## config.mk

```make
export PLATFORM = asap7
export DESIGN_NAME = uart_tx_scheduler
export DESIGN_NICKNAME = d
export VERILOG_FILES = /design/src/rtl/uart_tx_scheduler.sv
export SDC_FILE = /design/constraint.sdc
export NUM_CORES = 1
export LEC_CHECK = 0
export ABC_CLOCK_PERIOD_IN_PS = 570
export BUFFER_PORTS_ARGS = -buffer_cell BUFx2_ASAP7_75t_R
export CAP_MARGIN = 40
export CORE_AREA = 1 1 8 8.2
export CORNER = TC
export CTS_BUF_LIST = BUFx8_ASAP7_75t_R
export DETAILED_ROUTE_END_ITERATION = 7
export DIE_AREA = 0 0 9 9.2
export PLACE_DENSITY = 0.72
export SLEW_MARGIN = 5
export SYNTH_ARGS = -nofsm -noshare
export SYNTH_HDL_FRONTEND = slang
export SYNTH_SLANG_ARGS = --single-unit
```

## constraint.sdc

```tcl
# times in ps, capacitances in fF
create_clock -name clk_50MHz -period 570 [get_ports clk_50MHz]
set_input_delay 114 -clock clk_50MHz [delete_from_list [all_inputs] [get_ports clk_50MHz]]
set_output_delay 114 -clock clk_50MHz [all_outputs]
set_load 5 [all_outputs]
```

## src/rtl/uart_tx_scheduler.sv

```systemverilog
// Round-robin arbiter that frames one packet per grant onto the TX FIFO:
// header (HDR_BASE | id), payload bytes, then an XOR checksum byte.
module uart_tx_scheduler #(
    parameter int                    DATA_BITS = 8,
    parameter int                    NUM_SRC   = 4,
    parameter int                    SRC_BITS  = 2,
    parameter logic [DATA_BITS-1:0]  HDR_BASE  = 8'hA0
) (
    input  logic                          clk_50MHz,
    input  logic                          reset,
    input  logic [NUM_SRC-1:0]            src_valid,
    input  logic [NUM_SRC*DATA_BITS-1:0]  src_data,
    input  logic [NUM_SRC-1:0]            src_last,
    output logic [NUM_SRC-1:0]            src_ready,
    input  logic                          fifo_full,
    output logic                          fifo_wr,
    output logic [DATA_BITS-1:0]          fifo_wdata,
    output logic                          busy,
    output logic [SRC_BITS-1:0]           grant_id,
    output logic                          pkt_done_tick
);

    typedef enum logic [1:0] {
        S_IDLE,
        S_HEADER,
        S_PAYLOAD,
        S_CHECKSUM
    } state_t;

    state_t                r_state;
    state_t                w_state_nxt;
    logic [SRC_BITS-1:0]   r_grant;
    logic [SRC_BITS-1:0]   w_grant_nxt;
    logic [SRC_BITS-1:0]   r_rr;
    logic [SRC_BITS-1:0]   w_rr_nxt;
    logic [DATA_BITS-1:0]  r_chk;
    logic [DATA_BITS-1:0]  w_chk_nxt;
    logic                  r_done;
    logic                  w_done_nxt;

    logic                  w_hit;
    logic [SRC_BITS-1:0]   w_pick;
    int                    w_idx;
    logic [DATA_BITS-1:0]  w_hdr;
    logic [DATA_BITS-1:0]  w_src_byte;
    logic                  w_src_valid;
    logic                  w_src_last;

    assign w_hdr       = HDR_BASE | DATA_BITS'(r_grant);
    assign w_src_byte  = src_data[int'(r_grant)*DATA_BITS +: DATA_BITS];
    assign w_src_valid = src_valid[r_grant];
    assign w_src_last  = src_last[r_grant];

    assign busy          = (r_state != S_IDLE);
    assign grant_id      = r_grant;
    assign pkt_done_tick = r_done;

    // Search starts just after the last served source, wrapping once.
    always_comb begin
        w_hit  = 1'b0;
        w_pick = '0;
        w_idx  = 0;
        for (int k = 1; k <= NUM_SRC; k++) begin
            w_idx = (int'(r_rr) + k) % NUM_SRC;
            if (!w_hit && src_valid[w_idx[SRC_BITS-1:0]]) begin
                w_hit  = 1'b1;
                w_pick = w_idx[SRC_BITS-1:0];
            end
        end
    end

    always_comb begin
        w_state_nxt = r_state;
        w_grant_nxt = r_grant;
        w_rr_nxt    = r_rr;
        w_chk_nxt   = r_chk;
        w_done_nxt  = 1'b0;
        fifo_wr     = 1'b0;
        fifo_wdata  = '0;
        src_ready   = '0;
        unique case (r_state)
            S_IDLE: begin
                if (w_hit) begin
                    w_grant_nxt = w_pick;
                    w_chk_nxt   = HDR_BASE | DATA_BITS'(w_pick);
                    w_state_nxt = S_HEADER;
                end
            end
            S_HEADER: begin
                fifo_wdata = w_hdr;
                fifo_wr    = ~fifo_full;
                if (!fifo_full) begin
                    w_state_nxt = S_PAYLOAD;
                end
            end
            S_PAYLOAD: begin
                src_ready[r_grant] = ~fifo_full;
                fifo_wdata         = w_src_byte;
                fifo_wr            = w_src_valid & ~fifo_full;
                if (fifo_wr) begin
                    w_chk_nxt = r_chk ^ w_src_byte;
                    if (w_src_last) begin
                        w_state_nxt = S_CHECKSUM;
                    end
                end
            end
            S_CHECKSUM: begin
                fifo_wdata = r_chk;
                fifo_wr    = ~fifo_full;
                if (!fifo_full) begin
                    w_rr_nxt    = r_grant;
                    w_done_nxt  = 1'b1;
                    w_state_nxt = S_IDLE;
                end
            end
            default: begin
                w_state_nxt = S_IDLE;
            end
        endcase
    end

    always_ff @(posedge clk_50MHz) begin
        if (reset) begin
            r_state <= S_IDLE;
            r_grant <= '0;
            r_rr    <= SRC_BITS'(NUM_SRC - 1);
            r_chk   <= '0;
            r_done  <= 1'b0;
        end else begin
            r_state <= w_state_nxt;
            r_grant <= w_grant_nxt;
            r_rr    <= w_rr_nxt;
            r_chk   <= w_chk_nxt;
            r_done  <= w_done_nxt;
        end
    end

endmodule

```

# Word level (Yosys, flattened, before mapping)
# Index checks and enable logic that the tools add are counted.
dict set report totals {
  ff_bits 15
  input_bits 43
}
dict set report classes {
  n_lt_le_gt_ge 6
  reduce_logical 16
  n_shift 1
  add_sub_neg 4
  n_mux 35
  n_bitwise 5
  n_eq_ne 8
}
# operator count
set op_table {}
lappend op_table {{32-bit by 6-bit variable part select with 8-bit output} 1}
lappend op_table {{8-bit one-hot mux with 3 select lines} 1}
lappend op_table {{2-bit 2-to-1 mux} 9}
lappend op_table {{8-bit 2-to-1 mux} 2}
lappend op_table {{8-bit one-hot mux with 2 select lines} 1}
lappend op_table {{2-bit by 3-bit < comparator with 1-bit output, second input constant} 5}
lappend op_table {{1-bit binary-select mux with 2-bit select} 6}
lappend op_table {{1-bit 2-to-1 mux} 12}
lappend op_table {{2-bit inequality test, second input constant} 5}
lappend op_table {{2-bit one-hot mux with 4 select lines} 1}
lappend op_table {{8-bit XOR} 1}
lappend op_table {{5-bit AND reduction} 1}
lappend op_table {{2-bit by 1-bit adder with 2-bit output, second input constant} 2}
lappend op_table {{2-bit adder, second input constant} 2}
lappend op_table {{4-bit AND} 1}
lappend op_table {{2-bit equality test, second input constant} 2}
lappend op_table {{1-bit logical AND} 4}
lappend op_table {{4-bit 2-to-1 mux} 1}
lappend op_table {{2-bit AND reduction} 2}
lappend op_table {{2-bit nonzero test} 2}
lappend op_table {{2-bit OR reduction} 2}
lappend op_table {{1-bit zero test} 3}
lappend op_table {{3-bit AND reduction} 1}
lappend op_table {{1-bit demux with 2-bit select} 1}
lappend op_table {{6 further kinds} 7}

# Longest topological paths before layout
# Gate-level depths: netlist of the first run.
dict set report logic_depth {
  ltp_word 15
  mapped_depth 7
  mapped_depth_nobuf 5
}

# Worst setup path after synthesis of the first run
# OpenSTA, ideal clock, no wires.
dict set report synth_path {
  kind {register to output}
  start {reg r_grant[1], in the netlist grant_id[1]}
  end {out fifo_wdata[2]}
  stages_incl_launch_ff 8
  arrival_ps 244.1
  path_slack_ps 211.9
  n_path_buf 2
  path_cell_list {DFFHQNx1 BUFx6f BUFx3 INVx3 OAI21x1 AO21x1 NAND2x1 OA211x2}
}
dict set report synth_via {
  elab_chain_len 2
}
# item line
set synth_lines {}
lappend synth_lines {{from (decl)} 32} ;# logic [SRC_BITS-1:0] r_grant;
lappend synth_lines {{from (signal assigned)} 131} ;# r_grant <= w_grant_nxt;
lappend synth_lines {{32-bit by 6-bit variable part select with 8-bit output} 50} ;# assign w_src_byte = src_data[int'(r_grant)*DATA_BITS +: DATA_BITS];
lappend synth_lines {{8-bit one-hot mux with 3 select lines} 81} ;# unique case (r_state)
lappend synth_lines {{to (decl)} 17} ;# output logic [DATA_BITS-1:0] fifo_wdata,
# No other way between the ends.

# Final worst setup path of the first run
dict set report layout_path {
  start {reg r_grant[1], in the netlist grant_id[1]}
  end {out fifo_wdata[1]}
}
dict set report layout_via {
  elab_chain_len 2
}
# item line
set layout_lines {}
lappend layout_lines {{32-bit by 6-bit variable part select with 8-bit output} 50}
lappend layout_lines {{8-bit one-hot mux with 3 select lines (*)} 81}
# Every way passes the cells marked *; elsewhere a longest branch is shown, timed or not.

==> summary.md, run 1 <==
| Metric | Value |
|---|---|
| Antenna diodes | 0 |
| Pins Over Slew Limit | 0 |
| Clock Sinks | 15 |
| DRC | 0 |
| Crit path cell chain | BUFx3 -> NAND2x1 -> OA211x2 -> OA33x2 -> INVx1 -> BUFx2 |
| Vias | 1929 |
| Vias in the first global route | 1841 |
| Primary FF master, synth | DFFHQNx1 |
| Chip height | 9.20 µm |
| Share of cells above drive strength 1 | 0.502 |
| Initial DRC Count | 30 |
| Cell count after synthesis | 196 |
| Run status | finished, final reports clean |
| Synth warn | 1 |
| Hold Fails Final Rpt | 0 |
| Grt ovf | 0 |
| Final setup vio count | 0 |
| I/O Buffers | 59 |
| Pleak | roughly 22 nW |
| Number of buffers created by CTS | 3 |
| Die X | 9 µm |
| Post-synth top cells | 29 x INVx1, 27 x NAND2x1, 20 x OA211x2, 15 x DFFHQNx1, 13 x AO21x1 |
| Post-Syn Nets | roughly 240 |
| Critical path type | flip-flop to output port |
| CTS H-tree lvls | 1 |
| Max_cap viols | 0 |
| Syn Area/Cell | between 0.1 and 0.15 µm² |
| Placeable Area | 48.9 µm² |
| M3 routed WL | 209 µm |
| M2 WL | roughly 190 µm |
| CTS tree | built |
| Peak Freq | 2060 MHz |
| Vias per Instance | between 6 and 7 |
| Element type at the critical path end | output port |
| Netlist Area Pre-Place | 21.2 µm² |
| Relative max-transition margin | 0.369 |
| Wire per inst | 1.60 µm |
| Worst Path Required | 456 ps |
| Post-CTS sizing | 0 |
| Slew of the pin with the lowest slew margin | 202 ps |
| Pwr/cell area | a little under 5000 mW/mm² |
| Post-synthesis sequential area ratio | 0.206 |
| Pin count of the biggest net entering global routing | 27 |
| WP buf/inv | 3 |
| Later-pin clock latency in the skew report | 43 ps |
| Tcrit/Tclk final | 0.852 |
| RSZ-0062 raised after global routing | no |
| Skew final | 1.32 ps |
| Hpwl dp | 387 µm |
| Placer Congestion | between 0.5 and 0.6 |
| Clk slew on worst S/H paths | 13 ps |
| Area growth syn-to-layout | 25.5% |
| M4 wire len | 57 µm |
| Max VDD drop | around 0.0015 V |
| CP top delay family | flip-flops |
| Antenna Nets Post-Route | 0 |
| Post-layout net count | 293 |
| Slowest CP cell | DFFHQNx1 |
| Slowest stage delay, CP | 135 ps |
| Highest routed layer | M5 |
| Cell with the most instances after synthesis | INVx1 |
| Post-CTS Hold Fix Bufs | 0 |
| Final TNS setup | 0 ps |
| HP Class | flip-flop to flip-flop |
| Pre-CTS setup slack | 134 ps |
| Seq cells post-synth | 15 |
| PnR worst setup slack | 84.5 ps |
| Post-synthesis async set-or-reset flop share | 0 |
| Starting Density | 0.433 |
| TritonRoute pass-1 iters | 4 |
| Tmin final | 486 ps |
| All-Layer GR Usage | 0.0720 |
| CP max FO | 26 |
| First-pass GRT wire length | between 700 and 800 µm |
| Post-CTS setup buffers | 0 |
| Row Count | 26 |
| Nature of the critical path startpoint | flip-flop |
| Root Buffer | BUFx8 |
| Synth top area share | 0.206 |
| CTS max path bufs | 2 |
| Synth area leader | DFFHQNx1 |
| Synth cell types | 29 |
| CP arrival | 372 ps |
| I/O pin count | 60 |
| Final WL | 483 µm |
| Die area | 82.8 µm² |
| Synth area leaders | DFFHQNx1 21%, NAND2x1 11%, OA211x2 11% |
[final cells by class]
cell class	count	area [µm²]
clock buffer	3	0.525
inverter	32	1.47
timing repair buffer	60	4.39
clock inverter	1	0.0437
multi-input combinational	138	14.3
sequential	15	4.37
tap	52	1.52
fill	303	22.3
[per-stage QoR]
step	utilization	area, µm²	hold slack [ps]	std cells	power [mW]
after detailed placement	0.532	26.0	70.9	297	0.104
after global placement	0.532	26.0	70.7	297	0.104
after CTS	0.544	26.6	71.1	301	0.133
final	0.544	26.6	71.0	301	0.132
after global routing	0.544	26.6	73.9	301	0.137
after floorplan	-	21.2	68.9	196	0.0938
[worst min-delay path: cells and delay by family (launching register included)]
kind             cells  cell delay, ps
flip-flops           1              56
AND/OR/NAND/NOR      1              18
AO/OA/AOI/OAI        1              10
[kinds of logic after synthesis]
kind of cell	synth area share
flops	0.206
buf+inv	0.120
simple gates	0.323
compound gates	0.328
xor+xnor	0.0227
[layer usage]
layer / up-vias / GRT usage
M2: 980 / 0.157
M1: 786 / -
M4: 30 / 0.0281
M6: 0 / 0
M5: 0 / 0.0285
M7: - / 0
M3: 133 / 0.138
[path summary, 6_finish.rpt]
check,start,end,slack (ps),depth (start not counted)
min reg2reg,r_chk[3]$_SDFFE_PP0P_,r_chk[3]$_SDFFE_PP0P_,71,2
min,r_chk[3]$_SDFFE_PP0P_,r_chk[3]$_SDFFE_PP0P_,71,2
max reg2reg,grant_id[1]$_SDFFE_PP0P_,r_chk[1]$_SDFFE_PP0P_,203,6
max,grant_id[1]$_SDFFE_PP0P_,fifo_wdata[1],84,6
[placed cells by master (no fill, tap or decap), drive strengths merged, types with 4 or more instances in the layout]
cell,netlist,layout
INV,32,33
OR3,9,9
AND4,6,6
OR4,4,4
OA211,20,20
OA21,10,10
OR2,7,7
AO21,13,13
BUF,11,63
AND2,8,8
NAND2,28,28
OAI21,11,11
DFFHQN,15,15
AND3,6,6
[power breakdown]
group | switching, mW | leakage, nW | internal (mW)
Combinational | 0.0302 | 18.3 | 0.0294
Clock | 0.0106 | 0.742 | 0.0182
Sequential | 0.00754 | 3.35 | 0.0363
[state kept, by name, summed over array words and instances (netlist names)]
name	count
r_rr	2
r_state	2
pkt_done_tick	1
r_chk	8
grant_id	2
(Power assumes the default switching activity.)
==> run 2: changes to the inputs <==
Settings changed: CORE_AREA 1 1 8 8.2 to 2 2 7.9 10.5, DIE_AREA 0 0 9 9.2 to 0 0 9.9 12.5, REMOVE_ABC_BUFFERS from default to 1.
==> run 2 against run 1 <==
  * Final cell count up 3.0%
  * Clock-buffer cell count unchanged
  * Critical path depth unchanged
  * Largest power group unchanged
  * Worst setup slack better by 0.13 ps
  * Critical path type unchanged
  * Worst hold slack worse by 0.21 ps
  * Largest cell class unchanged
  * Wire length up 10%
  * Critical endpoint is now fifo_wdata[2]
  * Die area up 49%
==> summary.md, run 2 (same netlist as run 1, synthesis figures left out) <==
| Metric | Value |
|---|---|
| Number of buffers created by CTS | 3 |
| Hold Crit Depth | 2 |
| Pleak | 22.6 nW |
| DRC | 0 |
| M2 WL | ~190 µm |
| Pin count of the biggest net entering global routing | 21 |
| Tmin final | 485 ps |
| M4 wire len | 44 µm |
| Post-CTS Hold Fix Bufs | 0 |
| Clk slew on worst S/H paths | 14 ps |
| Post-CTS setup buffers | 0 |
| Post-CTS sizing | 0 |
| Slew of the pin with the lowest slew margin | 174 ps |
| Antenna Nets Post-Route | 0 |
| Skew final | 1.58 ps |
| Element type at the critical path end | output port |
| Chip height | 12.5 µm |
| Util after Layout | 0.570 |
| Vias in the first global route | 1873 |
| Wire per inst | 1.72 µm |
| Vias | 1883 |
| Die X | ~9.9 µm |
| Peak Freq | 2060 MHz |
| Largest reg by FF count | r_chk |
| Run status | finished, final reports clean |
| Max_cap viols | 0 |
| Highest routed layer | M5 |
| Hpwl dp | around 440 µm |
| Antenna diodes | 0 |
| Starting Density | 0.448 |
| Row Count | 30 |
| CTS max path bufs | 2 |
| Area growth syn-to-layout | 27.1% |
| Hold Fails Final Rpt | 0 |
| All-Layer GR Usage | 0.0526 |
| Root Buffer | BUFx8 |
| Final setup vio count | 0 |
| I/O Buffers | 59 |
| Tcrit/Tclk final | 0.852 |
| First-pass GRT wire length | 862 µm |
| Die area | 124 µm² |
| RSZ-0062 raised after global routing | no |
| CP arrival | 371 ps |
| TritonRoute pass-1 iters | 3 |
| Worst R2R Path Depth | 5 |
| Nature of the critical path startpoint | flip-flop |
| HP Class | flip-flop to flip-flop |
| Placer Congestion | 0.497 |
| Post-Layout Cell Count | 310 |
| Placeable Area | around 47 µm² |
| Relative max-transition margin | 0.457 |
| Worst Path Required | 456 ps |
| M3 routed WL | 262 µm |
| Critical path type | flip-flop to output port |
| Initial DRC Count | 50 |
| Final WL | roughly 530 µm |
| Max reg flops | 8 |
| Most common cell after layout, fill and taps aside | BUFx2 |
| Vias per Instance | 6.07 |
| Max VDD drop | 0.00265 V |
| Pins Over Slew Limit | 0 |
| Grt ovf | 0 |
| WHS | between 70 and 80 ps |
| CTS tree | built |
| I/O pin count | 60 |
| CP max FO | 15 |
| Share of cells above drive strength 1 | 0.508 |
| Final TNS setup | 0 ps |
| Clock Sinks | 15 |
| Later-pin clock latency in the skew report | about 44 ps |
| Pwr/cell area | a little under 5000 mW/mm² |
| Most frequent cells in the layout | 59 x BUFx2, 29 x INVx1, 27 x NAND2x1 |
| CTS H-tree lvls | 1 |
| Post-layout net count | just under 300 |
| Post-Place Cells | just over 300 |
==> run 2: path summary, 6_finish.rpt <==
kind                            slack [ps]                    end                     start
worst min register to register          71  r_chk[4]$_SDFFE_PP0P_     r_chk[4]$_SDFFE_PP0P_
worst max-delay path                    85          fifo_wdata[2]  grant_id[0]$_SDFFE_PP0P_
worst min-delay path                    71  r_chk[4]$_SDFFE_PP0P_     r_chk[4]$_SDFFE_PP0P_
worst max register to register         220  r_chk[1]$_SDFFE_PP0P_  grant_id[0]$_SDFFE_PP0P_
==> run 2: report_power, final <==
part	switching, mW	internal (mW)
Sequential	0.00611	0.0362
Combinational	0.0318	0.0295
Clock	0.0113	0.0183
==> run 2: per-layer routing <==
layer | track usage | vias to the layer above
M6 | 0 | 0
M1 | - | 788
M5 | 0.0194 | 0
M7 | 0 | -
M2 | 0.0977 | 968
M3 | 0.114 | 93
M4 | 0.0231 | 34
==> run 2: worst max-delay path, cell delays in order, from the launching register on <==
cell and delay, ps:
DFFHQNx1 93, INVx1 65, OA211x2 64, AO21x1 31, NAND2x1 13, OA211x2 30, BUFx2 28
==> run 2: area by class of cell <==
cell class                      instances  area, µm²
Inverter                               32       1.47
Clock inverter                          1     0.0583
Fill cell                             311       20.3
Multi-Input combinational cell        138       14.3
Tap cell                               60       1.75
Timing Repair Buffer                   61       4.48
Clock buffer                            3      0.525
Sequential cell                        15       4.37
==> run 2: metrics by stage <==
step	total power, mW	worst slack (ps)	cell area, µm²
5_1_grt	0.138	66.9	26.9
2_1_floorplan	0.0897	116	20.1
6_report	0.133	84.6	26.9
3_5_place_dp	0.105	127	26.3
3_3_place_gp	0.105	136	26.3
4_1_cts	0.134	78.7	26.9
==> run 3: changes to the inputs <==
Settings changed: ABC_CLOCK_PERIOD_IN_PS 570 to 533.
Clock period 570 ps to 533 ps, I/O delays scaled along.
==> run 3 against run 2 <==
  * Die area did not move
  * Critical path depth fell by 1
  * Highest routed layer unchanged
  * Register-to-register slack got worse by 34 ps
  * Wire length rose by 2.3%
  * Combinational power rose by 7.7%
  * Cell area did not move
  * First-iteration DRC count fell by 26%
  * Sequential share of layout area did not move
==> summary.md, run 3 (same netlist as run 1, synthesis figures left out) <==
| Metric | Value |
|---|---|
| HP Class | flip-flop to flip-flop |
| CTS max path bufs | 2 |
| Placer Congestion | 0.508 |
| Final WL | 544 µm |
| Post-CTS setup buffers | 0 |
| FF/Latch Area | 4.37 µm² |
| Net Sw Power | 52.5 µW |
| Final TNS setup | 0 ps |
| Slew of the pin with the lowest slew margin | 170 ps |
| Most common cell after layout, fill and taps aside | BUFx2 |
| Antenna Nets Post-Route | 0 |
| Share of cells above drive strength 1 | 0.508 |
| CTS H-tree lvls | 1 |
| Clock share of power | 0.221 |
| Root Buffer | BUFx8 |
| CTS tree | built |
| Vias | a little under 2000 |
| Nature of the critical path startpoint | flip-flop |
| Chip height | 12.5 µm |
| R2R Path End | r_chk[4]$_SDFFE_PP0P_ |
| DRC | 0 |
| I/O pin count | 60 |
| Die X | between 9 and 10 µm |
| Fillers | 306 |
| CP max FO | 24 |
| Pleak | 22.6 nW |
| Post-layout net count | 294 |
| Element type at the critical path end | output port |
| Switching share of power | 0.369 |
| Relative max-transition margin | 0.469 |
| All-Layer GR Usage | 0.0534 |
| First-pass GRT wire length | 875 µm |
| Clock Sinks | 15 |
| Critical path type | flip-flop to output port |
| TritonRoute pass-1 iters | 2 |
| Post-CTS sizing | 0 |
| Vias in the first global route | ~1900 |
| Placeable Area | 47.2 µm² |
| Hpwl dp | roughly 440 µm |
| Pins Over Slew Limit | 0 |
| Crit path cell chain | BUFx3 -> OA211x2 -> OR4x1 -> OAI21x1 -> BUFx2 |
| Clk slew on worst S/H paths | 13 ps |
| Max_cap viols | 0 |
| Pwr/cell area | about 5300 mW/mm² |
| Post-CTS Hold Fix Bufs | 0 |
| R2R Setup Slk | 185 ps |
| Slowest stage delay, CP | 103 ps |
| RSZ-0062 raised after global routing | no |
| Vias per Instance | 6.28 |
| Tmin final | between 400 and 500 ps |
| Number of buffers created by CTS | 3 |
| Largest reg by FF count | r_chk |
| Die area | around 120 µm² |
| Worst Path Required | 426 ps |
| Power, Total | between 100 and 150 µW |
| PnR worst setup slack | 69.1 ps |
| Row Count | 30 |
| Starting Density | 0.448 |
| Worst Setup EP | fifo_wr |
| I/O Buffers | a little under 60 |
| Antenna diodes | 0 |
| Max VDD drop | slightly below 0.004 V |
| Grt ovf | 0 |
| Worst R2R Path Depth | 5 |
| Tcrit/Tclk final | 0.870 |
| Gate power share | 0.463 |
| Peak Freq | 2160 MHz |
| Final setup vio count | 0 |
| Area growth syn-to-layout | 27.1% |
| Pre-CTS setup slack | 121 ps |
| Worst Setup SP | grant_id[1]$_SDFFE_PP0P_ |
| Pint | 89.9 µW |
| Most frequent cells in the layout | 59 x BUFx2, 29 x INVx1, 27 x NAND2x1 |
| Slowest CP cell | DFFHQNx1 |
| Hold Fails Final Rpt | 0 |
| RR Startpoint | grant_id[1]$_SDFFE_PP0P_ |
| Util after Layout | 0.570 |
| Skew final | 1.21 ps |
| Register share of total power | 0.315 |
| Initial DRC Count | 37 |
| CP arrival | about 360 ps |
| Pin count of the biggest net entering global routing | 25 |
| Max reg flops | 8 |
| Multi-input gate area | 14.3 µm² |
| Run status | finished, final reports clean |
| Later-pin clock latency in the skew report | 44 ps |
| Wire per inst | 1.75 µm |
==> run 3: area by class of cell <==
class                           count  area share
Clock inverter                      1     0.00217
Tap cell                           60      0.0650
Timing Repair Buffer               61       0.166
Clock buffer                        3      0.0195
Inverter                           32      0.0547
Sequential cell                    15       0.162
Multi-Input combinational cell    138       0.530
==> run 3: power by group through the flow <==
| stage | registers [mW] | clock network (mW) | logic [mW] |
|---|---|---|---|
| after CTS | 0.0450 | 0.0315 | 0.0666 |
| final | 0.0449 | 0.0315 | 0.0660 |
| after detailed placement | 0.0459 | 0 | 0.0664 |
| after global routing | 0.0453 | 0.0328 | 0.0696 |
| after floorplan | 0.0478 | 0 | 0.0481 |
| after global placement | 0.0460 | 0 | 0.0659 |
==> run 3: worst max-delay path: cells and delay by family, from the launching register on <==
kind                   cells  cell delay [ps]
DFF                        1              103
AOI/OAI and AO/OA          2               60
and+or+nand+nor            1               47
buffers and inverters      2               95
==> run 3: worst min path at each step <==
stage	start	slack (ps)	endpoint	cells after the start
2_1_floorplan	r_chk[2]$_SDFFE_PP0P_	69	r_chk[2]$_SDFFE_PP0P_	2
3_3_place_gp	r_chk[4]$_SDFFE_PP0P_	70	r_chk[4]$_SDFFE_PP0P_	2
3_5_place_dp	r_chk[2]$_SDFFE_PP0P_	72	r_chk[2]$_SDFFE_PP0P_	2
4_1_cts	r_chk[2]$_SDFFE_PP0P_	72	r_chk[2]$_SDFFE_PP0P_	2
5_1_grt	r_chk[2]$_SDFFE_PP0P_	73	r_chk[2]$_SDFFE_PP0P_	2
6_report	r_chk[2]$_SDFFE_PP0P_	71	r_chk[2]$_SDFFE_PP0P_	2
==> run 3: metal layers <==
layer	wire [µm]	track usage
M3	274	0.118
M6	0	0
M7	0	0
M5	31	0.0197
M4	46	0.0212
M2	191	0.0993
==> run 3: stage by stage <==
| step | instance area, µm² | hold slack, ps | cells |
|---|---|---|---|
| 2_1_floorplan | 20.1 | 68.9 | 185 |
| 3_3_place_gp | 26.3 | 70.3 | 306 |
| 3_5_place_dp | 26.3 | 71.6 | 306 |
| 4_1_cts | 26.9 | 71.6 | 310 |
| 5_1_grt | 26.9 | 73.4 | 310 |
| 6_report | 26.9 | 71.3 | 310 |
